$ cat src/rtl/vend_ctrl_if.sv
// rtl/vend_ctrl_if.sv - coin/select inputs and display/lamp outputs of the vending controller
interface vend_ctrl_if #(
    parameter int CREDIT_W = 7
);
    logic                coin_u;
    logic                coin_d;
    logic                coin_c;
    logic                cancel;
    logic                sel;
    logic                fseg;
    logic [3:0]          m0;
    logic [3:0]          m1;
    logic [CREDIT_W-1:0] h;
    logic                b1;
    logic                b0;
    logic                ref_lamp;
    logic                coin_rej;
    logic                busy;

    modport master (
        output coin_u, coin_d, coin_c, cancel, sel, fseg,
        input  m0, m1, h, b1, b0, ref_lamp, coin_rej, busy
    );

    modport slave (
        input  coin_u, coin_d, coin_c, cancel, sel, fseg,
        output m0, m1, h, b1, b0, ref_lamp, coin_rej, busy
    );
endinterface

$ cat src/rtl/vend_ctrl.sv
// rtl/vend_ctrl.sv - parametrised vending controller: binary credit, two products, change, refund
module vend_ctrl #(
    parameter int PRICE_A    = 12,
    parameter int PRICE_B    = 9,
    parameter int COIN_U     = 1,
    parameter int COIN_D     = 2,
    parameter int COIN_C     = 5,
    parameter int MAX_CREDIT = 20,
    parameter int CREDIT_W   = 7,
    parameter int HOLD_TICKS = 2
) (
    input  logic         clk,
    input  logic         reset_n,
    vend_ctrl_if.slave   bus
);

    localparam int SW = CREDIT_W + 1;
    localparam int TW = (HOLD_TICKS < 1) ? 1 : $clog2(HOLD_TICKS + 1);

    typedef enum logic [2:0] {
        S_IDLE   = 3'd0,
        S_CREDIT = 3'd1,
        S_VEND   = 3'd2,
        S_REFUND = 3'd3
    } state_t;

    state_t              state;
    logic [CREDIT_W-1:0] credit;
    logic [TW-1:0]       tick_cnt;

    // Coin vectors are ordered {c, d, u}
    logic [2:0] coin_s1, coin_s2, coin_s3;
    logic       cancel_s1, cancel_s2, cancel_s3;
    logic       sel_s1, sel_s2;

    always_ff @(posedge clk or negedge reset_n) begin
        if (!reset_n) begin
            coin_s1   <= '0;
            coin_s2   <= '0;
            coin_s3   <= '0;
            cancel_s1 <= 1'b0;
            cancel_s2 <= 1'b0;
            cancel_s3 <= 1'b0;
            sel_s1    <= 1'b0;
            sel_s2    <= 1'b0;
        end else begin
            coin_s1   <= {bus.coin_c, bus.coin_d, bus.coin_u};
            coin_s2   <= coin_s1;
            coin_s3   <= coin_s2;
            cancel_s1 <= bus.cancel;
            cancel_s2 <= cancel_s1;
            cancel_s3 <= cancel_s2;
            sel_s1    <= bus.sel;
            sel_s2    <= sel_s1;
        end
    end

    logic [2:0]          coin_rise;
    logic                cancel_rise;
    logic                coin_any;
    logic                coin_multi;
    logic [SW-1:0]       coin_val;
    logic [SW-1:0]       sum_w;
    logic                fits;
    logic [CREDIT_W-1:0] credit_sum;
    logic [CREDIT_W-1:0] price;
    logic [3:0]          sum_m1;
    logic [3:0]          sum_m0;

    assign coin_rise   = coin_s2 & ~coin_s3;
    assign cancel_rise = cancel_s2 & ~cancel_s3;
    assign coin_any    = |coin_rise;
    assign coin_multi  = (coin_rise[0] & coin_rise[1]) |
                         (coin_rise[0] & coin_rise[2]) |
                         (coin_rise[1] & coin_rise[2]);

    // Highest-priority coin wins; the losers only contribute to coin_rej
    always_comb begin
        coin_val = '0;
        if (coin_rise[0])      coin_val = SW'(COIN_U);
        else if (coin_rise[1]) coin_val = SW'(COIN_D);
        else if (coin_rise[2]) coin_val = SW'(COIN_C);
    end

    assign sum_w      = {1'b0, credit} + coin_val;
    assign fits       = (sum_w <= SW'(MAX_CREDIT));
    assign credit_sum = sum_w[CREDIT_W-1:0];
    assign sum_m1     = 4'(credit_sum / CREDIT_W'(10));
    assign sum_m0     = 4'(credit_sum % CREDIT_W'(10));
    assign price      = sel_s2 ? CREDIT_W'(PRICE_A) : CREDIT_W'(PRICE_B);

    always_ff @(posedge clk or negedge reset_n) begin
        if (!reset_n) begin
            state        <= S_IDLE;
            credit       <= '0;
            tick_cnt     <= '0;
            bus.m0       <= 4'd0;
            bus.m1       <= 4'd0;
            bus.h        <= '0;
            bus.b1       <= 1'b0;
            bus.b0       <= 1'b0;
            bus.ref_lamp <= 1'b0;
            bus.coin_rej <= 1'b0;
            bus.busy     <= 1'b0;
        end else begin
            bus.coin_rej <= coin_multi;
            case (state)
                S_IDLE: begin
                    tick_cnt <= '0;
                    if (coin_any) begin
                        if (fits) begin
                            credit <= credit_sum;
                            bus.m1 <= sum_m1;
                            bus.m0 <= sum_m0;
                            state  <= S_CREDIT;
                        end else begin
                            bus.coin_rej <= 1'b1;
                        end
                    end
                end

                S_CREDIT: begin
                    tick_cnt <= '0;
                    if (cancel_rise) begin
                        bus.coin_rej <= coin_any;
                        bus.h        <= credit;
                        bus.ref_lamp <= 1'b1;
                        bus.busy     <= 1'b1;
                        state        <= S_REFUND;
                    end else if (credit >= price) begin
                        // Any coin landing on the vend cycle is bounced rather than banked
                        bus.coin_rej <= coin_any;
                        bus.h        <= credit - price;
                        bus.b1       <= sel_s2;
                        bus.b0       <= ~sel_s2;
                        bus.busy     <= 1'b1;
                        state        <= S_VEND;
                    end else if (coin_any) begin
                        if (fits) begin
                            credit <= credit_sum;
                            bus.m1 <= sum_m1;
                            bus.m0 <= sum_m0;
                        end else begin
                            bus.coin_rej <= 1'b1;
                        end
                    end
                end

                S_VEND, S_REFUND: begin
                    bus.coin_rej <= coin_any;
                    if (tick_cnt == TW'(HOLD_TICKS)) begin
                        state        <= S_IDLE;
                        credit       <= '0;
                        tick_cnt     <= '0;
                        bus.m0       <= 4'd0;
                        bus.m1       <= 4'd0;
                        bus.h        <= '0;
                        bus.b1       <= 1'b0;
                        bus.b0       <= 1'b0;
                        bus.ref_lamp <= 1'b0;
                        bus.busy     <= 1'b0;
                    end else if (bus.fseg) begin
                        tick_cnt <= tick_cnt + TW'(1);
                    end
                end

                default: begin
                    state        <= S_IDLE;
                    credit       <= '0;
                    tick_cnt     <= '0;
                    bus.m0       <= 4'd0;
                    bus.m1       <= 4'd0;
                    bus.h        <= '0;
                    bus.b1       <= 1'b0;
                    bus.b0       <= 1'b0;
                    bus.ref_lamp <= 1'b0;
                    bus.coin_rej <= 1'b0;
                    bus.busy     <= 1'b0;
                end
            endcase
        end
    end

endmodule

$ cat src/flat_wrapper.sv
// flat-port wrapper written by rule: the top's interface ports become plain ports
module vend_ctrl_flat 
#(
    parameter int PRICE_A    = 12,
    parameter int PRICE_B    = 9,
    parameter int COIN_U     = 1,
    parameter int COIN_D     = 2,
    parameter int COIN_C     = 5,
    parameter int MAX_CREDIT = 20,
    parameter int CREDIT_W   = 7,
    parameter int HOLD_TICKS = 2
)
  (clk, reset_n, bus_coin_u, bus_coin_d, bus_coin_c, bus_cancel, bus_sel, bus_fseg, bus_m0, bus_m1, bus_h, bus_b1, bus_b0, bus_ref_lamp, bus_coin_rej, bus_busy);
  vend_ctrl_if #(.CREDIT_W(CREDIT_W)) bus_i ();
  input  logic clk;
  input  logic reset_n;
  input wire logic [$bits(bus_i.coin_u)-1:0] bus_coin_u;
  input wire logic [$bits(bus_i.coin_d)-1:0] bus_coin_d;
  input wire logic [$bits(bus_i.coin_c)-1:0] bus_coin_c;
  input wire logic [$bits(bus_i.cancel)-1:0] bus_cancel;
  input wire logic [$bits(bus_i.sel)-1:0] bus_sel;
  input wire logic [$bits(bus_i.fseg)-1:0] bus_fseg;
  output wire logic [$bits(bus_i.m0)-1:0] bus_m0;
  output wire logic [$bits(bus_i.m1)-1:0] bus_m1;
  output wire logic [$bits(bus_i.h)-1:0] bus_h;
  output wire logic [$bits(bus_i.b1)-1:0] bus_b1;
  output wire logic [$bits(bus_i.b0)-1:0] bus_b0;
  output wire logic [$bits(bus_i.ref_lamp)-1:0] bus_ref_lamp;
  output wire logic [$bits(bus_i.coin_rej)-1:0] bus_coin_rej;
  output wire logic [$bits(bus_i.busy)-1:0] bus_busy;
  assign bus_i.coin_u = bus_coin_u;
  assign bus_i.coin_d = bus_coin_d;
  assign bus_i.coin_c = bus_coin_c;
  assign bus_i.cancel = bus_cancel;
  assign bus_i.sel = bus_sel;
  assign bus_i.fseg = bus_fseg;
  assign bus_m0 = bus_i.m0;
  assign bus_m1 = bus_i.m1;
  assign bus_h = bus_i.h;
  assign bus_b1 = bus_i.b1;
  assign bus_b0 = bus_i.b0;
  assign bus_ref_lamp = bus_i.ref_lamp;
  assign bus_coin_rej = bus_i.coin_rej;
  assign bus_busy = bus_i.busy;
  vend_ctrl #(.PRICE_A(PRICE_A), .PRICE_B(PRICE_B), .COIN_U(COIN_U), .COIN_D(COIN_D), .COIN_C(COIN_C), .MAX_CREDIT(MAX_CREDIT), .CREDIT_W(CREDIT_W), .HOLD_TICKS(HOLD_TICKS)) u_core (.clk(clk), .reset_n(reset_n), .bus(bus_i));
endmodule
$ cat config.mk
export PLATFORM = ihp-sg13g2
export DESIGN_NAME = vend_ctrl_flat
export DESIGN_NICKNAME = d
export VERILOG_FILES = /design/src/rtl/vend_ctrl_if.sv /design/src/rtl/vend_ctrl.sv /design/src/flat_wrapper.sv
export SDC_FILE = /design/constraint.sdc
export NUM_CORES = 1
export LEC_CHECK = 0
export BUFFER_PORTS_ARGS = -buffer_cell sg13g2_buf_2
export CORE_MARGIN = 20
export CORE_UTILIZATION = 40
export CTS_CLUSTER_DIAMETER = 150
export DETAILED_ROUTE_END_ITERATION = 16
export SYNTH_ARGS = -nofsm -noshare
export SYNTH_HDL_FRONTEND = slang
export SYNTH_SLANG_ARGS = --single-unit
$ cat constraint.sdc
create_clock -name clk -period 1.6 [get_ports clk]
set_clock_uncertainty 0.05 [all_clocks]
set_input_delay 0.48 -clock clk [delete_from_list [all_inputs] [get_ports clk]]
set_output_delay 0.48 -clock clk [all_outputs]
set_load 0.02 [all_outputs]
$ cat ihp-sg13g2_excerpts/config.mk
# Excerpt of ihp-sg13g2/config.mk
# The design's config.mk overrides what is set with ?=.
export DONT_USE_CELLS += \
sg13g2_lgcp_1 \
sg13g2_sighold \
sg13g2_slgcp_1 \
sg13g2_dfrbp_2
export CORE_MARGIN ?= 17.5
export PLACE_DENSITY ?= 0.65
export MIN_ROUTING_LAYER    ?= Metal2
export MAX_ROUTING_LAYER    ?= Metal5
$ cat ihp-sg13g2_excerpts/tech.lef
# Excerpt of ihp-sg13g2/lef/sg13g2_tech.lef
LAYER Metal1
  TYPE ROUTING ;
  DIRECTION HORIZONTAL ;
  PITCH 0.42 ;
  WIDTH 0.16 ;
END Metal1
LAYER Metal2
  TYPE ROUTING ;
  DIRECTION VERTICAL ;
  PITCH 0.48 ;
  WIDTH 0.20 ;
END Metal2
LAYER Metal3
  TYPE ROUTING ;
  DIRECTION HORIZONTAL ;
  PITCH 0.42 ;
  WIDTH 0.20 ;
END Metal3
LAYER Metal4
  TYPE ROUTING ;
  DIRECTION VERTICAL ;
  PITCH 0.48 ;
  WIDTH 0.20 ;
END Metal4
LAYER Metal5
  TYPE ROUTING ;
  DIRECTION HORIZONTAL ;
  PITCH 0.42 ;
  WIDTH 0.20 ;
END Metal5
# Excerpt of ihp-sg13g2/lef/sg13g2_stdcell.lef
SITE CoreSite
  CLASS CORE ;
  SIZE 0.48 BY 3.78 ;
END CoreSite
$ cat ihp-sg13g2_excerpts/setRC.tcl
# Excerpt of ihp-sg13g2/setRC.tcl
# Resistance in kohm and capacitance in pF, per um of wire. Final timing uses extracted values instead.
set_layer_rc -layer Metal2 -resistance 2.53519E-03 -capacitance 1.69121E-04
set_layer_rc -layer Metal3 -resistance 1.54329E-03 -capacitance 1.82832E-04
set_layer_rc -layer Metal4 -resistance 6.31424E-04 -capacitance 1.66454E-04
set_layer_rc -layer Metal5 -resistance 6.84051E-04 -capacitance 8.57431E-05
set_wire_rc -signal -resistance 2.07259E-03 -capacitance 1.73072E-04
set_wire_rc -clock -resistance 2.48603E-03 -capacitance 1.44812E-04
$ cat ihp-sg13g2_excerpts/cells.lib
/* Excerpt of the cell library that the flow read, with its values unchanged. Cells: for some kinds
   of gate, the type with the most instances after synthesis. It also covers part of the worst setup
   path after synthesis. Delay tables are given for some arcs of that path, cut to the rows and
   columns near its slews and loads. Of an arc's conditions, only those that set its delay on the
   path are kept. Everything else is left out. */
/* ihp-sg13g2/lib/sg13g2_stdcell_typ_1p20V_25C.lib */
library (sg13g2_stdcell_typ_1p20V_25C) {
  delay_model : table_lookup;
  capacitive_load_unit (1,pf);
  leakage_power_unit : "1pW";
  time_unit : "1ns";
  voltage_unit : "1V";
  nom_temperature : 25;
  nom_voltage : 1.2;
  operating_conditions (sg13g2_stdcell_typ_1p20V_25C) {
    process : 1;
    temperature : 25;
    voltage : 1.2;
  }
  lu_table_template (TIMING_DELAY_7x7ds1) {
    variable_1 : input_net_transition;
    variable_2 : total_output_net_capacitance;
  }
  cell (sg13g2_a21oi_1) {
    area : 9.072;
    cell_leakage_power : 114.477;
    pin (Y) {
      direction : "output";
      function : "!((A1*A2)+B1)";
    }
    pin (A1) {
      direction : "input";
      capacitance : 0.00301392;
      rise_capacitance : 0.00298592;
      fall_capacitance : 0.00304192;
    }
    pin (A2) {
      direction : "input";
      capacitance : 0.00304949;
      rise_capacitance : 0.00309582;
      fall_capacitance : 0.00300316;
    }
    pin (B1) {
      direction : "input";
      capacitance : 0.00287829;
      rise_capacitance : 0.0029488;
      fall_capacitance : 0.00280779;
    }
  }
  cell (sg13g2_a221oi_1) {
    area : 14.5152;
    pin (Y) {
      direction : "output";
      function : "!((A1*A2)+(B1*B2)+C1)";
      timing () {
        related_pin : "A2";
        timing_sense : negative_unate;
        timing_type : combinational;
        when : "(A1 * B1 * !B2 * !C1)";
        cell_rise (TIMING_DELAY_7x7ds1) {
          index_1 ("0.0186, 0.0966");
          index_2 ("0.001, 0.0234, 0.039");
          values ( \
            "0.118621, 0.318279, 0.455509", \
            "0.148888, 0.349803, 0.48724" \
          );
        }
      }
    }
    pin (A1) {
      direction : "input";
      capacitance : 0.00296655;
      rise_capacitance : 0.00294125;
      fall_capacitance : 0.00299185;
    }
    pin (A2) {
      direction : "input";
      capacitance : 0.00300247;
      rise_capacitance : 0.00305076;
      fall_capacitance : 0.00295419;
    }
    pin (B1) {
      direction : "input";
      capacitance : 0.00292453;
      rise_capacitance : 0.00291621;
      fall_capacitance : 0.00293285;
    }
    pin (B2) {
      direction : "input";
      capacitance : 0.00302059;
      rise_capacitance : 0.00308525;
      fall_capacitance : 0.00295594;
    }
    pin (C1) {
      direction : "input";
      capacitance : 0.0028559;
      rise_capacitance : 0.00293337;
      fall_capacitance : 0.00277843;
    }
  }
  cell (sg13g2_buf_4) {
    area : 14.5152;
    pin (X) {
      direction : "output";
      function : "A";
      timing () {
        related_pin : "A";
        timing_sense : positive_unate;
        timing_type : combinational;
        cell_rise (TIMING_DELAY_7x7ds1) {
          index_1 ("0.0186, 0.0966, 0.174, 0.3294");
          index_2 ("0.001, 0.0936");
          values ( \
            "0.0708627, 0.146472", \
            "0.112562, 0.189354", \
            "0.142069, 0.221334", \
            "0.186016, 0.270647" \
          );
        }
      }
    }
    pin (A) {
      direction : "input";
      capacitance : 0.00370215;
      rise_capacitance : 0.0038592;
      fall_capacitance : 0.00354511;
    }
  }
  cell (sg13g2_dfrbpq_1) {
    area : 48.9888;
    cell_leakage_power : 510.516;
    pin (Q) {
      direction : "output";
      function : "IQ";
      timing () {
        related_pin : "CLK";
        timing_sense : non_unate;
        timing_type : rising_edge;
        cell_rise (TIMING_DELAY_7x7ds1) {
          index_1 ("0.0186, 0.0966, 0.174");
          index_2 ("0.001, 0.0234");
          values ( \
            "0.156312, 0.221556", \
            "0.193883, 0.259702", \
            "0.219552, 0.28525" \
          );
        }
      }
    }
    pin (CLK) {
      direction : "input";
      capacitance : 0.00276968;
      rise_capacitance : 0.00296935;
      fall_capacitance : 0.00253673;
    }
    pin (D) {
      direction : "input";
      capacitance : 0.00141962;
      rise_capacitance : 0.00140953;
      fall_capacitance : 0.00142972;
    }
    pin (RESET_B) {
      direction : "input";
      capacitance : 0.00508666;
      rise_capacitance : 0.00509659;
      fall_capacitance : 0.00507838;
    }
    ff (IQ,IQN) {
      clear : "RESET_B'";
      clocked_on : "CLK";
      next_state : "D";
    }
  }
  cell (sg13g2_nand2_1) {
    area : 7.2576;
    cell_leakage_power : 81.2456;
    pin (Y) {
      direction : "output";
      function : "!(A*B)";
    }
    pin (A) {
      direction : "input";
      capacitance : 0.00288593;
      rise_capacitance : 0.00292764;
      fall_capacitance : 0.00284422;
    }
    pin (B) {
      direction : "input";
      capacitance : 0.00297812;
      rise_capacitance : 0.00309603;
      fall_capacitance : 0.0028602;
    }
  }
  cell (sg13g2_nand4_1) {
    area : 10.8864;
    pin (Y) {
      direction : "output";
      function : "!(A*B*C*D)";
      timing () {
        related_pin : "A";
        timing_sense : negative_unate;
        timing_type : combinational;
        cell_fall (TIMING_DELAY_7x7ds1) {
          index_1 ("0.0186, 0.0966, 0.174");
          index_2 ("0.001, 0.0234");
          values ( \
            "0.0571422, 0.23621", \
            "0.0832838, 0.269501", \
            "0.101703, 0.302745" \
          );
        }
      }
    }
    pin (A) {
      direction : "input";
      capacitance : 0.00287103;
      rise_capacitance : 0.00290247;
      fall_capacitance : 0.00283958;
    }
    pin (B) {
      direction : "input";
      capacitance : 0.00301034;
      rise_capacitance : 0.00310698;
      fall_capacitance : 0.00291369;
    }
    pin (C) {
      direction : "input";
      capacitance : 0.00302907;
      rise_capacitance : 0.00313842;
      fall_capacitance : 0.00291972;
    }
    pin (D) {
      direction : "input";
      capacitance : 0.00299934;
      rise_capacitance : 0.00312127;
      fall_capacitance : 0.00287742;
    }
  }
  cell (sg13g2_nor2_1) {
    area : 7.2576;
    cell_leakage_power : 82.9235;
    pin (Y) {
      direction : "output";
      function : "!(A+B)";
    }
    pin (A) {
      direction : "input";
      capacitance : 0.00304068;
      rise_capacitance : 0.00301218;
      fall_capacitance : 0.00306918;
    }
    pin (B) {
      direction : "input";
      capacitance : 0.00291906;
      rise_capacitance : 0.00299277;
      fall_capacitance : 0.00284534;
    }
  }
  cell (sg13g2_nor4_1) {
    area : 10.8864;
    pin (Y) {
      direction : "output";
      function : "!(A+B+C+D)";
      timing () {
        related_pin : "B";
        timing_sense : negative_unate;
        timing_type : combinational;
        cell_fall (TIMING_DELAY_7x7ds1) {
          index_1 ("0.174, 0.3294, 0.6408");
          index_2 ("0.001, 0.0234");
          values ( \
            "0.0823981, 0.167724", \
            "0.109183, 0.224214", \
            "0.144827, 0.306696" \
          );
        }
      }
    }
    pin (A) {
      direction : "input";
      capacitance : 0.00298675;
      rise_capacitance : 0.0029524;
      fall_capacitance : 0.00302109;
    }
    pin (B) {
      direction : "input";
      capacitance : 0.003003;
      rise_capacitance : 0.00299387;
      fall_capacitance : 0.00301212;
    }
    pin (C) {
      direction : "input";
      capacitance : 0.00297233;
      rise_capacitance : 0.00298617;
      fall_capacitance : 0.00295848;
    }
    pin (D) {
      direction : "input";
      capacitance : 0.00283259;
      rise_capacitance : 0.00292446;
      fall_capacitance : 0.00274073;
    }
  }
  cell (sg13g2_o21ai_1) {
    area : 9.072;
    cell_leakage_power : 126.64;
    pin (Y) {
      direction : "output";
      function : "!((A1+A2)*B1)";
      timing () {
        related_pin : "A2";
        timing_sense : negative_unate;
        timing_type : combinational;
        cell_fall (TIMING_DELAY_7x7ds1) {
          index_1 ("0.0186, 0.0966");
          index_2 ("0.001, 0.0234");
          values ( \
            "0.0393224, 0.133673", \
            "0.0625656, 0.168741" \
          );
        }
      }
    }
    pin (A1) {
      direction : "input";
      capacitance : 0.00337155;
      rise_capacitance : 0.00346418;
      fall_capacitance : 0.00327892;
    }
    pin (A2) {
      direction : "input";
      capacitance : 0.0033406;
      rise_capacitance : 0.00352754;
      fall_capacitance : 0.00315366;
    }
    pin (B1) {
      direction : "input";
      capacitance : 0.00320963;
      rise_capacitance : 0.00329962;
      fall_capacitance : 0.00311964;
    }
  }
  cell (sg13g2_or3_1) {
    area : 12.7008;
    pin (X) {
      direction : "output";
      function : "(A+B+C)";
      timing () {
        related_pin : "B";
        timing_sense : positive_unate;
        timing_type : combinational;
        cell_fall (TIMING_DELAY_7x7ds1) {
          index_1 ("0.0186, 0.0966, 0.174");
          index_2 ("0.001, 0.0234, 0.039");
          values ( \
            "0.128107, 0.203094, 0.240933", \
            "0.156272, 0.231527, 0.269774", \
            "0.177169, 0.254006, 0.292505" \
          );
        }
      }
    }
    pin (A) {
      direction : "input";
      capacitance : 0.00259423;
      rise_capacitance : 0.00260481;
      fall_capacitance : 0.00258366;
    }
    pin (B) {
      direction : "input";
      capacitance : 0.00252763;
      rise_capacitance : 0.00256438;
      fall_capacitance : 0.00249088;
    }
    pin (C) {
      direction : "input";
      capacitance : 0.00240308;
      rise_capacitance : 0.00249939;
      fall_capacitance : 0.00230678;
    }
  }
}
**Use of the excerpt's cells after synthesis**

Instances and area:

| cell type | number | area of all instances (um^2) |
|---|---|---|
| dfrbpq_1 | 44 | 2,155.5 |
| nand2_1 | 38 | 275.8 |
| o21ai_1 | 27 | 244.9 |
| nor2_1 | 25 | 181.4 |
| a21oi_1 | 23 | 208.7 |
| a221oi_1 | 15 | 217.7 |
| buf_4 | 8 | 116.1 |
| nor4_1 | 8 | 87.1 |
| nand4_1 | 4 | 43.5 |
| or3_1 | 2 | 25.4 |
| other types (23) | 130 | 1,395.0 |
| all cells | 324 | 4,951.2 |

**Cell delays on the worst setup path before layout**

OpenSTA, ideal clock, no wires.

- Path kind: register -> register
- Clock arrival at the launching flip-flop: 0.0000 ns

Arcs:

| cell type | timing arc | transitions | input transition (ns) | load capacitance (pF) | cell delay (ns) | output arrival (ns) |
|---|---|---|---|---|---|---|
| dfrbpq_1 | CLK to Q | rise to rise | 0.0000 | 0.0199 | 0.2022 | 0.2022 |
| and2_1 | A to X | rise to rise | 0.0896 | 0.0039 | 0.1045 | 0.3067 |
| buf_4 | A to X | rise to rise | 0.0320 | 0.0189 | 0.0926 | 0.3994 |
| o21ai_1 | A2 to Y | rise to fall | 0.0366 | 0.0146 | 0.1038 | 0.5031 |
| a221oi_1 | B1 to Y | fall to rise | 0.1046 | 0.0090 | 0.1971 | 0.7002 |
| buf_4 | A to X | rise to rise | 0.1817 | 0.0295 | 0.1687 | 0.8689 |
| or4_1 | B to X | rise to rise | 0.0527 | 0.0029 | 0.0907 | 0.9596 |
| nand4_1 | A to Y | rise to fall | 0.0299 | 0.0030 | 0.0766 | 1.0362 |
| a221oi_1 | A2 to Y | fall to rise | 0.0729 | 0.0141 | 0.2573 | 1.2935 |
| nor4_1 | B to Y | rise to fall | 0.2438 | 0.0025 | 0.1010 | 1.3945 |
| or3_1 | B to X | fall to fall | 0.0665 | 0.0014 | 0.1468 | 1.5413 |

- Arrival: 1.5413 ns
- Data required time: 1.4286 ns
- Slack: -0.1127 ns

==> results.tsv <==
metric	value	unit
violations	setup timing	
clock_path_buffers	2	
avgSynthCellArea	15.3	sq um
crit_family	simple AND/OR/NAND/NOR gates	
cp_cell_sequence	nand2b_1, o21ai_1, buf_2, a221oi_1, buf_2, buf_1, or4_2, a21oi_1, a221oi_1, buf_2, or4_1, nand3_1	
worstPathRequired	1.66	ns
timing.hold.ws	0.147	ns
synth_top_cell_by_area	dfrbpq_1	
startpoint	u_core.coin_s2[2]	
start_util	42.2	%
yosysWarnings	1	
yosys-top-cells-area	dfrbpq_1 (44%), nand2_1 (5.6%), o21ai_1 (4.9%)	
layout.nets	481	
clk_latency	0.23	ns
grt_overflow	0	
syn2layout_area_growth	30.3	%
dieArea	22900	sq um
drt-pass1-iter-count	4	
status	finished with violations	
slowest_delay	0.23	ns
hold_buffers	0	
relSlewSlack	90.6	%
port_buffers	27	
hold_viol	0	
drive_gt1_share	24.1	%
drc	0	
end_kind	flip-flop	
cts_made_buffers	9	
fin_crit_sh	109	%
rows	28	
antenna_left	0	
cap_violations	0	
grt_pass1_wl	17.8	mm
filler_cell_count	686	
cp_max_fo	5	
cts_root_buffer	buf_4	
tightest_slew	0.236	ns
synth_area	4950	sq um
grt_use_total	6.63	%
syn_nets	332	
critPathLaunchType	flip-flop	
viasPerCell	6.34	
min_from	u_core.sel_s1	
ios	28	
coreArea	11700	sq um
hold_path_class	reg -> reg	
setup_viol	14	
vdd_drop_max	0.00813	V
htree_levels	3	
period_needed	1.75	ns
syn-instance-count	324	
wire_per_inst	24.1	um
fmax	573	MHz
taps	0	
wl	11.5	mm
yosysSeqAreaShare	43.5	%
yosys.area.top_type_share	43.5	%
drv_fanout	0	
path_common_cell	buf_2	
antenna_found_initial	0	
synth_seq_cells	44	
power_density	706	nW/um^2
critPathArrivalTime	1.81	ns
drv_slew	0	
cpMaxStageDelayCell	or4_2	
gp_congestion	0.500	
worst_slack	-0.147	ns
cp_num_buf_inv	4	
synth_ff_type	dfrbpq_1	
crit_type	reg -> reg	
clk_pin_slew	0.05	ns
finalPower	4560	uW
clock-sinks	44	
cts_tree	built	
dpl_worst_slack	-0.150	ns
fp.dieH	151	um
finalSetupTns	-1.12	ns
dp_hpwl	8.45	mm
timing.rr.start	u_core.coin_s2[2]	
drt_iter0_markers	168	
vias	3029	
p_leak	0.363	uW
ys_types	33	
grt_start_max_net_pins	9	
diodes	0	
die_x	151	um
grt_pass1_vias	2920	
rsz0062_at_grt	true	
-- layout by cell type, fill, tap and decap left out --
cell,Yosys,layout
a21o_1,11,11
a21oi_1,23,16
a21oi_2,2,9
a221oi_1,15,15
a22oi_1,7,7
and2_1,12,11
and2_2,0,1
and3_1,2,2
buf_1,9,93
buf_2,3,56
buf_4,8,12
buf_8,0,10
dfrbpq_1,44,41
dfrbpq_2,0,3
inv_1,8,11
inv_2,1,2
mux2_1,2,1
mux2_2,1,2
nand2_1,38,35
nand2_2,1,4
nand2b_1,9,9
nand2b_2,2,2
nand3_1,19,19
nand4_1,4,4
nor2_1,25,22
nor2_2,0,3
nor2b_1,5,3
nor2b_2,1,3
nor3_1,14,10
nor3_2,0,4
nor4_1,8,5
nor4_2,0,3
o21ai_1,27,27
or3_1,2,2
or4_1,9,9
or4_2,1,1
xnor2_1,8,8
xor2_1,2,2
-- area by class of cell --
| cell class | count | area, sq um | area share (%) |
|---|---|---|---|
| repair buffers | 159 | 1440 | 22.3 |
| clock buffers | 12 | 152 | 2.36 |
| inverters | 9 | 52.6 | 0.816 |
| multi-input cells | 250 | 2620 | 40.7 |
| clock inverters | 4 | 21.8 | 0.337 |
| flip-flops and latches | 44 | 2160 | 33.5 |
-- synthesized netlist by cell type, types with 11 or more instances --
master	count
nor2_1	25
o21ai_1	27
nor3_1	14
a21o_1	11
nand3_1	19
a221oi_1	15
a21oi_1	23
nand2_1	38
dfrbpq_1	44
and2_1	12
-- kinds of logic (layout without fill, tap and decap cells) --
| kind of cell | after synthesis | after routing | synth area share (%) |
|---|---|---|---|
| AOI/OAI and AO/OA | 85 | 85 | 18.5 |
| xor gates and xnor gates | 10 | 10 | 2.93 |
| buffers and inverters | 30 | 184 | 6.16 |
| DFF | 44 | 44 | 43.5 |
| muxes | 3 | 3 | 1.14 |
| and+or+nand+nor | 152 | 152 | 27.7 |
-- registers in the layout, summed over array words and instances (netlist names), 2 cells and up --
| register | flops |
|---|---|
| u_core.bus.m0 | 4 |
| u_core.coin_s1 | 3 |
| u_core.bus.m1 | 4 |
| u_core.coin_s3 | 3 |
| u_core.state | 2 |
| u_core.credit | 6 |
| u_core.bus.h | 7 |
| u_core.tick_cnt | 2 |
| u_core.coin_s2 | 3 |
-- power breakdown --
group / switching, uW / internal [uW]
Combinational: 1130 / 932
Clock: 259 / 235
Sequential: 138 / 1860
Total: 1530 / 3030
-- through the flow --
step           cells  area, sq um  utilization, %
5_1_grt          478         6450            55.0
6_report         478         6450            55.0
4_1_cts          465         6150            52.4
3_3_place_gp     436         5840            49.7
3_5_place_dp     436         5840            49.7
2_1_floorplan    324         4960               -
-- worst paths after layout --
| check | slack [ns] | depth (start not counted) | end |
|---|---|---|---|
| max | -0.15 | 12 | u_core.bus.m0[1] |
| min | 0.15 | 0 | u_core.sel_s2 |
| min in group asynchronous | 0.56 | 2 | u_core.bus.b1 |
| max in group asynchronous | 0.72 | 3 | u_core.credit[2] |
| min reg2reg | 0.15 | 0 | u_core.sel_s2 |
| max reg2reg | -0.15 | 12 | u_core.bus.m0[1] |
-- layer usage --
layer | GRT usage, % | routed length [um] | up-vias
Metal5 | 0 | 77 | -
Metal4 | 0.198 | 836 | 7
Metal3 | 10.0 | 4560 | 138
Metal2 | 17.1 | 6040 | 1375
Metal1 | - | - | 1509
-- worst reg2reg max path: cells and delay by family (launching register included) --
| family | cells | stage delay, ns |
|---|---|---|
| DFF | 1 | 0.20 |
| buffers and inverters | 4 | 0.43 |
| AOI/OAI and AO/OA | 4 | 0.41 |
| and+or+nand+nor | 4 | 0.54 |
-- timing repair --
item,in CTS,in global routing
hold endpoints to repair,0,0
resized for setup,10,35
pin swaps,15,24
setup endpoints to repair,10,24
setup buffers,13,14
(Power assumes the default switching activity.)
